### src/rtl/ram_loader_if.sv
// Handshake and RAM-port bundle between the byte source, the loader and the program RAM.
// master is the loader side; slave is the source/RAM/controller side.
interface ram_loader_if #(
  parameter int unsigned WIDTH  = 8,
  parameter int unsigned ADDR_W = 4
);
  logic              start;
  logic              in_valid;
  logic [WIDTH-1:0]  in_data;
  logic              in_ready;
  logic              ram_we;
  logic              ram_re;
  logic [ADDR_W-1:0] ram_addr;
  logic [WIDTH-1:0]  ram_wdata;
  logic [WIDTH-1:0]  ram_rdata;
  logic              busy;
  logic              done;
  logic              error;

  modport master (
    input  start, in_valid, in_data, ram_rdata,
    output in_ready, ram_we, ram_re, ram_addr, ram_wdata, busy, done, error
  );

  modport slave (
    output start, in_valid, in_data, ram_rdata,
    input  in_ready, ram_we, ram_re, ram_addr, ram_wdata, busy, done, error
  );
endinterface

### src/rtl/ram_loader.sv
// Streams DEPTH program bytes into RAM, reads them back and compares running checksums.
// busy holds the CPU off until the image has been verified.
module ram_loader #(
  parameter int unsigned WIDTH  = 8,
  parameter int unsigned ADDR_W = 4,
  parameter int unsigned DEPTH  = 16
) (
  input logic       clk,
  input logic       rst,
  ram_loader_if.master bus
);

  localparam logic [2:0] StIdle  = 3'd0;
  localparam logic [2:0] StWrite = 3'd1;
  localparam logic [2:0] StDrain = 3'd2;
  localparam logic [2:0] StRead  = 3'd3;
  localparam logic [2:0] StCheck = 3'd4;
  localparam logic [2:0] StDone  = 3'd5;

  localparam logic [ADDR_W-1:0] LastAddr = ADDR_W'(DEPTH - 1);

  logic [2:0]        state_q, state_d;
  logic [ADDR_W-1:0] addr_q, addr_d;
  logic [WIDTH-1:0]  wsum_q, wsum_d;
  logic [WIDTH-1:0]  rsum_q, rsum_d;
  logic              rd_pending_q, rd_pending_d;
  logic              ram_we_q, ram_we_d;
  logic              ram_re_q, ram_re_d;
  logic [ADDR_W-1:0] ram_addr_q, ram_addr_d;
  logic [WIDTH-1:0]  ram_wdata_q, ram_wdata_d;
  logic              done_q, done_d;
  logic              error_q, error_d;
  logic              accept;

  assign accept = (state_q == StWrite) && bus.in_valid;

  always_comb begin
    state_d      = state_q;
    addr_d       = addr_q;
    wsum_d       = wsum_q;
    // Read data returns one cycle after the strobe is sampled.
    rd_pending_d = ram_re_q;
    rsum_d       = rd_pending_q ? rsum_q + bus.ram_rdata : rsum_q;
    ram_we_d     = 1'b0;
    ram_re_d     = ram_re_q;
    ram_addr_d   = ram_addr_q;
    ram_wdata_d  = ram_wdata_q;
    done_d       = done_q;
    error_d      = error_q;

    unique case (state_q)
      StIdle, StDone: begin
        if (bus.start) begin
          state_d = StWrite;
          addr_d  = '0;
          wsum_d  = '0;
          rsum_d  = '0;
          done_d  = 1'b0;
          error_d = 1'b0;
        end
      end
      StWrite: begin
        if (accept) begin
          ram_we_d    = 1'b1;
          ram_addr_d  = addr_q;
          ram_wdata_d = bus.in_data;
          wsum_d      = wsum_q + bus.in_data;
          addr_d      = addr_q + ADDR_W'(1);
          if (addr_q == LastAddr) state_d = StDrain;
        end
      end
      StDrain: begin
        ram_re_d   = 1'b1;
        ram_addr_d = '0;
        state_d    = StRead;
      end
      StRead: begin
        if (ram_addr_q == LastAddr) begin
          ram_re_d = 1'b0;
          state_d  = StCheck;
        end else begin
          ram_addr_d = ram_addr_q + ADDR_W'(1);
        end
      end
      StCheck: begin
        if (!rd_pending_q) begin
          error_d = (rsum_q != wsum_q);
          done_d  = 1'b1;
          state_d = StDone;
        end
      end
      default: state_d = StIdle;
    endcase
  end

  always_ff @(posedge clk or negedge rst) begin
    if (!rst) begin
      state_q      <= StIdle;
      addr_q       <= '0;
      wsum_q       <= '0;
      rsum_q       <= '0;
      rd_pending_q <= 1'b0;
      ram_we_q     <= 1'b0;
      ram_re_q     <= 1'b0;
      ram_addr_q   <= '0;
      ram_wdata_q  <= '0;
      done_q       <= 1'b0;
      error_q      <= 1'b0;
    end else begin
      state_q      <= state_d;
      addr_q       <= addr_d;
      wsum_q       <= wsum_d;
      rsum_q       <= rsum_d;
      rd_pending_q <= rd_pending_d;
      ram_we_q     <= ram_we_d;
      ram_re_q     <= ram_re_d;
      ram_addr_q   <= ram_addr_d;
      ram_wdata_q  <= ram_wdata_d;
      done_q       <= done_d;
      error_q      <= error_d;
    end
  end

  assign bus.in_ready  = (state_q == StWrite);
  assign bus.busy      = (state_q == StWrite) || (state_q == StDrain) ||
                         (state_q == StRead)  || (state_q == StCheck);
  assign bus.ram_we    = ram_we_q;
  assign bus.ram_re    = ram_re_q;
  assign bus.ram_addr  = ram_addr_q;
  assign bus.ram_wdata = ram_wdata_q;
  assign bus.done      = done_q;
  assign bus.error     = error_q;

endmodule

### src/flat_wrapper.sv
// flat-port wrapper written by rule: the top's interface ports become plain ports
module ram_loader_flat 
#(
  parameter int unsigned WIDTH  = 8,
  parameter int unsigned ADDR_W = 4,
  parameter int unsigned DEPTH  = 16
)
  (clk, rst, bus_start, bus_in_valid, bus_in_data, bus_ram_rdata, bus_in_ready, bus_ram_we, bus_ram_re, bus_ram_addr, bus_ram_wdata, bus_busy, bus_done, bus_error);
  ram_loader_if #(.WIDTH(WIDTH), .ADDR_W(ADDR_W)) bus_i ();
  input logic clk;
  input logic rst;
  input wire logic [$bits(bus_i.start)-1:0] bus_start;
  input wire logic [$bits(bus_i.in_valid)-1:0] bus_in_valid;
  input wire logic [$bits(bus_i.in_data)-1:0] bus_in_data;
  input wire logic [$bits(bus_i.ram_rdata)-1:0] bus_ram_rdata;
  output wire logic [$bits(bus_i.in_ready)-1:0] bus_in_ready;
  output wire logic [$bits(bus_i.ram_we)-1:0] bus_ram_we;
  output wire logic [$bits(bus_i.ram_re)-1:0] bus_ram_re;
  output wire logic [$bits(bus_i.ram_addr)-1:0] bus_ram_addr;
  output wire logic [$bits(bus_i.ram_wdata)-1:0] bus_ram_wdata;
  output wire logic [$bits(bus_i.busy)-1:0] bus_busy;
  output wire logic [$bits(bus_i.done)-1:0] bus_done;
  output wire logic [$bits(bus_i.error)-1:0] bus_error;
  assign bus_i.start = bus_start;
  assign bus_i.in_valid = bus_in_valid;
  assign bus_i.in_data = bus_in_data;
  assign bus_i.ram_rdata = bus_ram_rdata;
  assign bus_in_ready = bus_i.in_ready;
  assign bus_ram_we = bus_i.ram_we;
  assign bus_ram_re = bus_i.ram_re;
  assign bus_ram_addr = bus_i.ram_addr;
  assign bus_ram_wdata = bus_i.ram_wdata;
  assign bus_busy = bus_i.busy;
  assign bus_done = bus_i.done;
  assign bus_error = bus_i.error;
  ram_loader #(.WIDTH(WIDTH), .ADDR_W(ADDR_W), .DEPTH(DEPTH)) u_core (.clk(clk), .rst(rst), .bus(bus_i));
endmodule
### config.mk
export PLATFORM = ihp-sg13g2
export DESIGN_NAME = ram_loader_flat
export DESIGN_NICKNAME = d
export VERILOG_FILES = /design/src/rtl/ram_loader_if.sv /design/src/rtl/ram_loader.sv /design/src/flat_wrapper.sv
export SDC_FILE = /design/constraint.sdc
export NUM_CORES = 1
export LEC_CHECK = 0
export ABC_CLOCK_PERIOD_IN_PS = 3100
export BUFFER_PORTS_ARGS = -buffer_cell sg13g2_buf_4
export CORE_AREA = 24 24 126 129
export CTS_CLUSTER_DIAMETER = 200
export DETAILED_ROUTE_END_ITERATION = 10
export DIE_AREA = 0 0 150 153
export PLACE_DENSITY = 0.63
export SYNTH_ARGS = -nofsm -noshare
export SYNTH_HDL_FRONTEND = slang
export SYNTH_SLANG_ARGS = --single-unit
### constraint.sdc
create_clock -name clk -period 3.1 [get_ports clk]
set_input_delay 0.465 -clock clk [delete_from_list [all_inputs] [get_ports clk]]
set_output_delay 0.465 -clock clk [all_outputs]
set_load 0.03 [all_outputs]
# ---- After elaboration in Yosys (flattened, before gate mapping)
# Cells that the tools add are included.
dict set report classes {
  bitwise 0
  reduce_logical 16
  eq_ne 14
  add_sub_neg 4
  shifts 0
  div_mod_pow 0
  magnitude_cmp 0
  multipliers 0
  mux 27
}
# operator count
set ops {}
lappend ops {{2-to-1 mux 8 bit} 5}
lappend ops {{adder 8 bit} 2}
lappend ops {{2-to-1 mux 4 bit} 4}
lappend ops {{one-hot mux 8 bit (2 select lines)} 1}
lappend ops {{2-to-1 mux 3 bit} 5}
lappend ops {{one-hot mux 3 bit (5 select lines)} 1}
lappend ops {{one-hot mux 4 bit (3 select lines)} 1}
lappend ops {{AND reduction 3 bit} 3}
lappend ops {{adder 4 x 1 -> 4 bit, second input constant} 2}
lappend ops {{== test 4 bit, second input constant} 2}
lappend ops {{inequality test 8 bit} 1}
lappend ops {{one-hot mux 4 bit (2 select lines)} 1}
lappend ops {{== test 3 x 2 -> 1 bit, second input constant} 2}
lappend ops {{== test 3 bit, second input constant} 2}
lappend ops {{2-to-1 mux 1 bit} 6}
lappend ops {{inequality test 2 x 1 -> 1 bit, second input constant} 3}
lappend ops {{inequality test 2 bit, second input constant} 3}
lappend ops {{one-hot mux 1 bit (2 select lines)} 3}
lappend ops {{nonzero test 2 bit} 3}
lappend ops {{AND reduction 5 bit} 1}
lappend ops {{AND reduction 2 bit} 2}
lappend ops {{== test 3 x 1 -> 1 bit, second input constant} 1}
lappend ops {{zero test 3 bit} 1}
lappend ops {{logical OR 1 bit} 3}
lappend ops {{3 further kinds} 3}
dict set report word_totals {
  out_inout_bits 18
  mem_count 0
  latchBits 0
  input_bits 20
  ramBits 0
  elab_cells 72
  rom_bits 0
  reg_bits 40
}

# ---- Depth between registers and ports, before layout
# Gate-level depths: netlist (run 1).
dict set report depth {
  word_depth 4
  ltp_mapped 9
  mapped_depth_nobuf 7
}

# ---- Least setup slack after synthesis (run 1)
# OpenSTA, ideal clock, no wires.
dict set report synth_path {
  path_type {input port to flip-flop}
  from {input bus_ram_rdata[0]}
  to {register u_core.rsum_q[6]}
  required_time_ns 2.978
  arrival_time_ns 1.297
  n_path_buf 0
  slack_ns 1.681
  setup_ns 0.122
  path_stages 7
  cell_sequence {and2_1 > a21oi_2 > a221oi_1 > o21ai_1 > xnor2_1 > nand2_1 > mux2_1}
}
dict set report synth_between {
  elab_chain_len 4
}
# item line
set synth_rtl {}
lappend synth_rtl {{from (decl)} flat_wrapper.sv:15} ;# input wire logic [$bits(bus_i.ram_rdata)-1:0] bus_ram_rdata;
lappend synth_rtl {{adder 8 bit (*)} ram_loader.sv:43} ;# rsum_d = rd_pending_q ? rsum_q + bus.ram_rdata : rsum_q;
lappend synth_rtl {{2-to-1 mux 8 bit (*)} ram_loader.sv:43}
lappend synth_rtl {{2-to-1 mux 8 bit} ram_loader.sv:53} ;# if (bus.start) begin
lappend synth_rtl {{2-to-1 mux 8 bit (*)} ram_loader.sv:51} ;# unique case (state_q)
lappend synth_rtl {{via u_core.rsum_d[6]} ram_loader.sv:25} ;# logic [WIDTH-1:0] rsum_q, rsum_d;
lappend synth_rtl {{to (signal assigned)} ram_loader.sv:113} ;# rsum_q <= rsum_d;
lappend synth_rtl {{to (decl)} ram_loader.sv:25}
# The timed path passes the listed nets; every way through them passes the cells marked *.
# A chain may end at the register's enable or synchronous reset.

# ---- Worst setup path in the final report (run 1)
dict set report layout_path {
  from {register u_core.state_q[2]}
  to {output bus_in_ready}
}
dict set report layout_between {
  elab_chain_len 1
}
# item line
set layout_rtl {}
lappend layout_rtl {{from (decl)} ram_loader.sv:22} ;# logic [2:0] state_q, state_d;
lappend layout_rtl {{from (signal assigned)} ram_loader.sv:98} ;# state_q <= StIdle;
lappend layout_rtl {{from (signal assigned)} ram_loader.sv:110} ;# state_q <= state_d;
lappend layout_rtl {{== test 3 x 1 -> 1 bit} ram_loader.sv:124} ;# assign bus.in_ready = (state_q == StWrite);
lappend layout_rtl {{to (decl)} flat_wrapper.sv:16} ;# output wire logic [$bits(bus_i.in_ready)-1:0] bus_in_ready;
# Every way passes these cells.

==> results of run 1 <==
## area by class of cell
class	count	area share
Inverter	15	0.0160
Multi-Input combinational cell	237	0.458
Timing Repair Buffer	54	0.126
Sequential cell	40	0.374
Clock buffer	9	0.0250
## sequential cells by signal, summed over array words and instances (netlist names)
| name | cells |
|---|---|
| u_core.rd_pending_q | 1 |
| u_core.bus.ram_addr | 4 |
| u_core.bus.ram_we | 1 |
| u_core.state_q | 3 |
| u_core.bus.ram_re | 1 |
| u_core.rsum_q | 8 |
| u_core.bus.ram_wdata | 8 |
| u_core.wsum_q | 8 |
| u_core.bus.error | 1 |
| u_core.bus.done | 1 |
| u_core.addr_q | 4 |
## stage by stage
step	std cells	hold slack (ns)	util	cell area, µm²
after floorplan	300	0.292	-	4550
after global placement	346	0.226	0.491	5100
after detailed placement	346	0.223	0.491	5100
after CTS	355	0.230	0.504	5230
after global routing	355	0.244	0.504	5230
final	355	0.227	0.504	5230
## kinds of logic (layout without fill, tap and decap cells)
logic type	Yosys count	after routing	synth area share
buffers and inverters	23	78	0.0411
xor gates and xnor gates	23	23	0.0735
and+or+nand+nor	133	133	0.250
DFF	40	40	0.431
AOI/OAI and AO/OA	69	69	0.156
muxes	12	12	0.0479
## cell usage in the layout (no fill, tap or decap), types with 2 or more instances in the layout
| cell | Yosys | final |
|---|---|---|
| nand2_1 | 33 | 33 |
| mux2_1 | 12 | 12 |
| nor2_1 | 39 | 39 |
| a21oi_1 | 10 | 10 |
| inv_1 | 14 | 14 |
| a221oi_1 | 5 | 5 |
| nor2b_1 | 5 | 5 |
| nand4_1 | 2 | 2 |
| nor3_1 | 6 | 6 |
| o21ai_1 | 33 | 33 |
| buf_1 | 2 | 17 |
| nor2b_2 | 2 | 2 |
| and2_1 | 7 | 7 |
| or2_1 | 6 | 6 |
| buf_4 | 1 | 46 |
| nand3_1 | 13 | 13 |
| dfrbpq_1 | 40 | 40 |
| xnor2_1 | 7 | 7 |
| nor4_1 | 5 | 5 |
| nand2b_1 | 6 | 6 |
| xor2_1 | 16 | 16 |
| a21o_1 | 9 | 9 |
| a22oi_1 | 11 | 11 |
| nand3b_1 | 2 | 2 |
| or3_1 | 4 | 4 |
## final timing paths
check | startpoint | endpoint | slack [ns] | cells past startpoint
worst max register to register | u_core.state_q[2]$_DFFE_PN0P_ | u_core.rsum_q[7]$_DFF_PN0_ | 1.56 | 8
worst min register to register | u_core.bus.ram_re$_DFFE_PN0P_ | u_core.rd_pending_q$_DFF_PN0_ | 0.23 | 0
max in group asynchronous | rst | u_core.bus.ram_wdata[7]$_DFFE_PN0P_ | 1.90 | 4
min in group asynchronous | rst | u_core.bus.ram_addr[2]$_DFFE_PN0P_ | 0.43 | 1
worst max-delay path | u_core.state_q[2]$_DFFE_PN0P_ | bus_in_ready | 1.52 | 4
worst min-delay path | u_core.bus.ram_re$_DFFE_PN0P_ | u_core.rd_pending_q$_DFF_PN0_ | 0.23 | 0
## metal layers
layer / routed length (µm) / vias to the layer above / global-route usage
Metal1: - / 1180 / -
Metal2: 4520 / 971 / 0.126
Metal3: 3570 / 21 / 0.0853
Metal4: 106 / 2 / 0
Metal5: 3 / - / 0
## worst max-delay path: stages, from the launching register on
cell and delay (ns):
dfrbpq_1 0.22, buf_1 0.13, nor2b_2 0.13, nor2b_2 0.24, buf_4 0.17
## power breakdown
part | total (mW) | internal [mW] | switching (mW)
combinational | 0.661 | 0.332 | 0.329
clock | 0.220 | 0.106 | 0.114
sequential | 1.12 | 0.976 | 0.148
==> results.txt, run 1 <==
status -> completed
power after layout -> 2.01 mW
HPWL Detailed -> 6420 µm
register area -> 1960 µm²
latest clock arrival within the worst-skew pair -> 0.23 ns
Max Cap Viol -> 0
Antenna Nets Post-Route -> 0
Post-CTS Repair Setup Buffers -> 0
largest net degree at the start of global routing -> 9
Worst Tran Pin Value -> 0.330 ns
die area -> 23,000 µm²
Power Density -> 383 nW/µm²
Worst EP arrival -> 1.12 ns
die width -> 150 µm
Chip Height -> 153 µm
WL per Instance -> 23.1 µm
vias in the first global route -> 2,318
CTS tree -> done
sequential share of the synthesized area -> 0.431
Multi-input gate area -> 2400 µm²
CP Capture Type -> primary output
Setup CP Type -> reg -> out
Tot GR Track Use -> 0.0519
clock skew -> 0.00695 ns
CTS Sinks -> 40
Yosys cell types -> 32
clock root buffer -> buf_4
starting density of the core -> 0.438
I/O pins -> 38
antenna violations before repair -> 0
most frequent cells after synthesis -> dfrbpq_1 (40), nor2_1 (39), nand2_1 (33), o21ai_1 (33), xor2_1 (16)
TNS Setup -> 0 ns
# fillers -> 636
Final #Nets -> 377
Warnings, synthesis -> 1
core area -> 10,400 µm²
total gr overflow -> 0
max-fanout violation count -> 0
drt drc -> 0
max-slew violations -> 0
count leader, synth -> dfrbpq_1
CP Max Fanout -> 7
Finish-stage setup viols -> 0
# diodes -> 0
row count -> 27
final hold vios -> 0
CTS Buffer Depth -> 2
Cells after Synth -> 300
Area Overhead vs Synth -> 15.1%
area share of the largest cell type after synthesis -> 0.431
final worst path period share -> 0.511
Fmax -> 631 MHz
first-iteration detailed-routing DRC count -> 107
VDD IR-drop max -> 2.26 mV
via/cell ratio -> 6.12
share of cells above drive strength 1 -> 0.146
fin crit period -> 1.58 ns
pre-CTS setup slack -> 1.41 ns
hold buffer count at cts -> 0
RSZ-0062 raised after global routing -> false
RePlAce Congestion -> 0.463
port bufs -> 37
leakage power -> 344 nW
WL final -> 8200 µm
Hold Crit Class -> reg -> reg
CTS Buf Count -> 9
Mapped Avg Cell Area -> 15.2 µm²
post-synthesis net count -> 320
cell taking the most area after synthesis -> dfrbpq_1
largest cells by area after synthesis -> dfrbpq_1 (43%), o21ai_1 (6.6%), nor2_1 (6.2%)
post-cts resize count -> 0
Clk pin slew, worst setup/hold paths -> 0.04 ns
H-tree depth -> 3
max_slew headroom -> 0.868
drt pass-1 iters -> 4
vias post-DR -> 2,174
first-pass GRT wire length -> 13,700 µm
Critical Path Start Type -> flop
tap cells -> 0
final worst slack -> 1.52 ns
Post-Syn Area -> 4550 µm²
most common flop cell mapped by yosys -> dfrbpq_1
Synth Register Bits -> 40
Worst EP required -> 2.63 ns
(Power assumes the default switching activity.)
==> run 2, diff against run 1 <==
Settings changed: ABC_CLOCK_PERIOD_IN_PS 3100 to 1400, PLACE_DENSITY 0.63 to 0.65.
Clock period 3.1 ns to 1.4 ns, I/O delays scaled along.
==> run 2 against run 1 <==
First-iteration DRC count fell by 19%. Die area did not move. Hold slack got worse by 0.056 ns. Via count rose by 1.1%. Design area rose by 1.6%. Sequential power rose by 120%. Utilization rose by 0.80 points. Total power rose by 120%. Largest cell class unchanged.
==> results.txt, run 2 (synthesis results as in run 1) <==
status -> completed
vias in the first global route -> 2,263 (-2.4%)
Tot GR Track Use -> 0.0528 (+0.000871)
Cell Int Power -> 3.17 mW (+120%)
RePlAce Congestion -> 0.469 (+1.2%)
Clk pin slew, worst setup/hold paths -> 0.04 ns (about the same)
drt pass-1 iters -> 4 (unchanged)
max_slew headroom -> 0.857 (-0.0113)
Critical Path Start Type -> flop
Worst Tran Pin Value -> 0.359 ns (+0.0283 ns)
hold buffer count at cts -> 0 (unchanged)
CTS Sinks -> 40 (unchanged)
via/cell ratio -> 6.04 (-1.4%)
first-pass GRT wire length -> 13,800 µm (+0.31%)
Comb pwr share -> 0.338 (+0.009)
Power Density -> 845 nW/µm² (+120%)
Antenna Nets Post-Route -> 0 (unchanged)
row count -> 27 (unchanged)
Metal3 routed WL -> 3750 µm (+5.0%)
clock root buffer -> buf_4
starting density of the core -> 0.438 (unchanged)
Finish-stage setup viols -> 0 (unchanged)
fin cells -> 364 (+2.5%)
antenna violations before repair -> 0 (unchanged)
Area Overhead vs Synth -> 17.0%
die width -> 150 µm (unchanged)
Final #Nets -> 386 (+2.4%)
CTS Buffer Depth -> 2 (unchanged)
CP Capture Type -> flop
CTS Buf Count -> 9 (unchanged)
clock group share of total power -> 0.110 (about the same)
max-fanout violation count -> 0 (unchanged)
final worst path period share -> 0.930
port bufs -> 37 (unchanged)
I/O pins -> 38 (unchanged)
Max Cap Viol -> 0 (unchanged)
largest net degree at the start of global routing -> 9 (unchanged)
clock skew -> 0.00481 ns (-0.00214 ns)
Sequential Power Share -> 0.553 (-0.008)
Design Area, Final -> 5320 µm² (+1.6%)
total gr overflow -> 0 (unchanged)
CP Max Fanout -> 4 (-3)
die area -> 23,000 µm² (unchanged)
commonest non-fill, non-tap cells in the layout -> buf_4 (48), nor2_1 (39), dfrbpq_1 (39), nand2_1 (33), o21ai_1 (33)
Setup CP Type -> reg -> reg
Metal2 wire length -> 4600 µm (+1.6%)
max-slew violations -> 0 (unchanged)
power after layout -> 4.49 mW (+120%)
vias post-DR -> 2,199 (+1.1%)
dpl cell area -> 5150 µm² (+0.89%)
# diodes -> 0 (unchanged)
drt drc -> 0 (unchanged)
leading cell type in the layout, fill and taps excluded -> buf_4
Worst EP arrival -> 1.42 ns (+0.30 ns)
Fmax -> 768 MHz
fin crit period -> 1.30 ns
tap cells -> 0 (unchanged)
Switching Fraction -> 0.295 (+0.000848)
leakage power -> 341 nW (-0.81%)
CTS tree -> done
WL per Instance -> 23.3 µm (+0.68%)
VDD IR-drop max -> 5.79 mV (+160%)
H-tree depth -> 3 (unchanged)
pre-CTS setup slack -> 0.0163 ns (-1.39 ns)
final worst slack -> 0.0975 ns (-1.42 ns)
share of cells above drive strength 1 -> 0.154 (+0.00737)
Net Switching -> 1.33 mW (+120%)
HPWL Detailed -> 6630 µm (+3.3%)
final hold vios -> 0 (unchanged)
core area -> 10,400 µm² (unchanged)
Placed Cells -> 351 (+1.4%)
Hold Crit Class -> in -> reg
latest clock arrival within the worst-skew pair -> 0.23 ns (about the same)
Worst EP required -> 1.52 ns (-1.11 ns)
Layout Utilization -> 0.512 (+0.00804)
WL final -> 8470 µm (+3.2%)
DR WL Metal4 -> 113 µm (+6.6%)
Chip Height -> 153 µm (unchanged)
first-iteration detailed-routing DRC count -> 87 (-19%)
==> run 2: final timing paths <==
| check | startpoint | endpoint | slack [ns] | cells after the start |
|---|---|---|---|---|
| max reg2reg | u_core.rsum_q[0]$_DFF_PN0_ | u_core.rsum_q[6]$_DFF_PN0_ | 0.1 | 8 |
| min in group asynchronous | rst | u_core.bus.ram_wdata[1]$_DFFE_PN0P_ | 0.20 | 1 |
| max in group asynchronous | rst | u_core.bus.ram_wdata[5]$_DFFE_PN0P_ | 0.90 | 2 |
| max | u_core.rsum_q[0]$_DFF_PN0_ | u_core.rsum_q[6]$_DFF_PN0_ | 0.1 | 8 |
| min | bus_in_data[7] | u_core.bus.ram_wdata[7]$_DFFE_PN0P_ | 0.17 | 2 |
| min reg2reg | u_core.bus.ram_re$_DFFE_PN0P_ | u_core.rd_pending_q$_DFF_PN0_ | 0.23 | 0 |
==> run 2: critical path, cell delays in order (launching register included) <==
cell and delay [ns]:
dfrbpq_1 0.23, and2_1 0.14, a21oi_2 0.09, a221oi_1 0.23, o21ai_1 0.11, buf_4 0.10
xnor2_1 0.09, nand2_1 0.05, mux2_1 0.16
==> run 2: metrics by stage <==
stage	hold WS, ns	setup TNS, ns
5_1_grt	0.149	-0.0279
3_3_place_gp	0.217	0
3_5_place_dp	0.219	0
4_1_cts	0.164	0
2_1_floorplan	0.292	0
6_report	0.171	0
==> run 2: area by class of cell <==
cell class	count	area, µm²
Clock buffer	9	131
Fill cell	625	5070
Inverter	15	83.5
Multi-Input combinational cell	237	2400
Sequential cell	40	1960
Timing Repair Buffer	63	742
==> run 2: timing repair <==
| item | CTS | global route |
|---|---|---|
| gates resized for setup | 0 | 1 |
| setup buffers | 0 | 4 |
| setup endpoints to repair | 0 | 4 |
==> run 2: per-layer routing <==
layer,share of wire,vias to the layer above,global-route usage
Metal5,0.00071,-,0
Metal4,0.013,2,0
Metal3,0.44,27,0.0864
Metal2,0.54,970,0.129
Metal1,-,1200,-
==> run 2: power by group through the flow <==
stage | registers, mW | logic, mW | clock network (mW)
2_1_floorplan | 2.55 | 0.932 | 0
3_3_place_gp | 2.51 | 1.46 | 0
3_5_place_dp | 2.50 | 1.48 | 0
4_1_cts | 2.49 | 1.49 | 0.509
5_1_grt | 2.54 | 1.70 | 0.554
6_report | 2.48 | 1.52 | 0.493
==> run 3, diff against run 2 <==
Settings changed: CORE_AREA 24 24 126 129 to 24 24 119 122, DIE_AREA 0 0 150 153 to 0 0 143 146, PLACE_DENSITY 0.65 to 0.84.
==> run 3 against run 2 <==
Die area decreased by 9.0%. Utilization increased by 8.2 points. Fmax increased by 0.21%. Design area decreased by 0.17%. Sequential power about the same. Global-route usage increased by 0.33 points. Cell count decreased by 0.27%. Worst setup slack improved by 0.0027 ns. Clock power decreased by 4.5%. Routed wire length decreased by 4.2%. Hold slack improved by 0.014 ns. Total power decreased by 1.1%. Highest routed layer is now Metal4.
==> results.txt, run 3 (synthesis results as in run 1) <==
port bufs -> 37 (unchanged)
Clk pin slew, worst setup/hold paths -> 0.04 ns (about the same)
Setup CP Type -> reg -> reg
Metal2 wire length -> 4360 µm (-5.1%)
Finish-stage setup viols -> 0 (unchanged)
hold slack -> 0.185 ns (+0.0141 ns)
latest clock arrival within the worst-skew pair -> 0.22 ns (about the same)
VDD IR-drop max -> 5.47 mV (-5.6%)
max_slew headroom -> 0.858 (+0.00126)
Chip Height -> 146 µm (-4.6%)
die width -> 143 µm (-4.7%)
Worst EP required -> 1.50 ns (-0.02 ns)
TNS Setup -> 0 ns (unchanged)
status -> completed
CTS Sinks -> 40 (unchanged)
WL per Instance -> 22.3 µm (-4.0%)
Worst Tran Pin Value -> 0.356 ns (-0.00315 ns)
commonest non-fill, non-tap cells in the layout -> buf_4 (47), nor2_1 (39), dfrbpq_1 (39), nand2_1 (33), o21ai_1 (33)
hold buffer count at cts -> 0 (unchanged)
DR WL Metal4 -> 263 µm (+130%)
Critical Path Start Type -> flop
register area -> 1960 µm² (unchanged)
leading cell type in the layout, fill and taps excluded -> buf_4
die area -> 20,900 µm² (-9.0%)
final worst path period share -> 0.928 (-0.00192)
row count -> 25 (-7.4%)
CTS tree -> done
vias in the first global route -> 2,182 (-3.6%)
Metal3 routed WL -> 3480 µm (-7.1%)
Placed Cells -> 353 (+0.57%)
Fmax -> 769 MHz (+0.21%)
Multi-input gate area -> 2400 µm² (unchanged)
leakage power -> 255 nW (-25%)
Final #Nets -> 385 (-0.26%)
Area Overhead vs Synth -> 16.8%
RePlAce Congestion -> 0.470 (+0.15%)
tap cells -> 0 (unchanged)
vias post-DR -> 2,219 (+0.91%)
max layer used -> Metal4
H-tree depth -> 3 (unchanged)
total gr overflow -> 0 (unchanged)
largest net degree at the start of global routing -> 9 (unchanged)
drt drc -> 0 (unchanged)
WL final -> 8110 µm (-4.2%)
CP Max Fanout -> 5 (+1)
I/O pins -> 38 (unchanged)
first-iteration detailed-routing DRC count -> 219 (+150%)
CTS Buffer Depth -> 2 (unchanged)
drt pass-1 iters -> 4 (unchanged)
clock skew -> 0.00279 ns (-0.00202 ns)
Antenna Nets Post-Route -> 0 (unchanged)
Layout Utilization -> 0.594 (+0.0820)
fin cells -> 363 (-0.27%)
via/cell ratio -> 6.11 (+1.2%)
max-slew violations -> 0 (unchanged)
CP Capture Type -> flop
fin crit period -> 1.30 ns (-0.00269 ns)
starting density of the core -> 0.509 (+0.0710)
HPWL Detailed -> 6530 µm (-1.5%)
Hold Crit Class -> in -> reg
core area -> 8940 µm² (-14%)
# diodes -> 0 (unchanged)
Tot GR Track Use -> 0.0560 (+0.00328)
first-pass GRT wire length -> 13,300 µm (-3.4%)
antenna violations before repair -> 0 (unchanged)
Max Cap Viol -> 0 (unchanged)
Power Density -> 837 nW/µm² (-0.97%)
CTS Buf Count -> 9 (unchanged)
RSZ-0062 raised after global routing -> false
share of cells above drive strength 1 -> 0.160 (+0.00593)
Worst EP arrival -> 1.39 ns (-0.03 ns)
max-fanout violation count -> 0 (unchanged)
# fillers -> 498 (-20%)
clock root buffer -> buf_4
final hold vios -> 0 (unchanged)
[run 3: report_power, final]
part | switching (mW) | internal [mW]
clock network | 0.235 | 0.235
registers | 0.304 | 2.17
logic | 0.750 | 0.750
total | 1.29 | 3.15
[run 3: worst paths after layout]
kind / start / end / slack [ns] / cells past startpoint
min reg2reg: u_core.bus.ram_re$_DFFE_PN0P_ / u_core.rd_pending_q$_DFF_PN0_ / 0.23 / 0
max: u_core.wsum_q[1]$_DFFE_PN0P_ / u_core.wsum_q[6]$_DFFE_PN0P_ / 0.10 / 7
max reg2reg: u_core.wsum_q[1]$_DFFE_PN0P_ / u_core.wsum_q[6]$_DFFE_PN0P_ / 0.10 / 7
min: bus_in_data[7] / u_core.bus.ram_wdata[7]$_DFFE_PN0P_ / 0.18 / 2
max in group asynchronous: rst / u_core.rsum_q[2]$_DFF_PN0_ / 0.84 / 3
min in group asynchronous: rst / u_core.bus.ram_wdata[2]$_DFFE_PN0P_ / 0.20 / 1
[run 3: area by class of cell]
type / count / share of cell area
inverter: 15 / 0.0157
timing repair buffer: 62 / 0.138
multi-input combinational: 237 / 0.452
clock buffer: 9 / 0.0246
sequential: 40 / 0.370
[run 3: repair_timing]
item                                    4_1_cts  5_1_grt
setup buffers                                 0        1
endpoints found under the setup margin        0        1
gates resized for setup                       0        1
[run 3: metrics by stage]
stage / setup slack (ns) / total power, mW / area (µm²)
6_report: 0.100 / 4.44 / 5310
5_1_grt: 0.00660 / 4.74 / 5310
4_1_cts: 0.0627 / 4.47 / 5300
3_5_place_dp: 0.0593 / 3.99 / 5170
3_3_place_gp: 0.113 / 3.94 / 5170
2_1_floorplan: 0.137 / 3.48 / 4550
[run 3: layer usage]
layer   up-vias  GRT usage
Metal5        -          0
Metal4        0          0
Metal3       59     0.0832
Metal2      968      0.147
Metal1     1192          -
[run 3: critical path, cell delays in order (launching register included)]
cell,delay (ns)
dfrbpq_2,0.22
a22oi_1,0.10
o21ai_1,0.14
nand2_1,0.11
a221oi_1,0.24
or3_1,0.17
nand3_1,0.09
a22oi_1,0.10
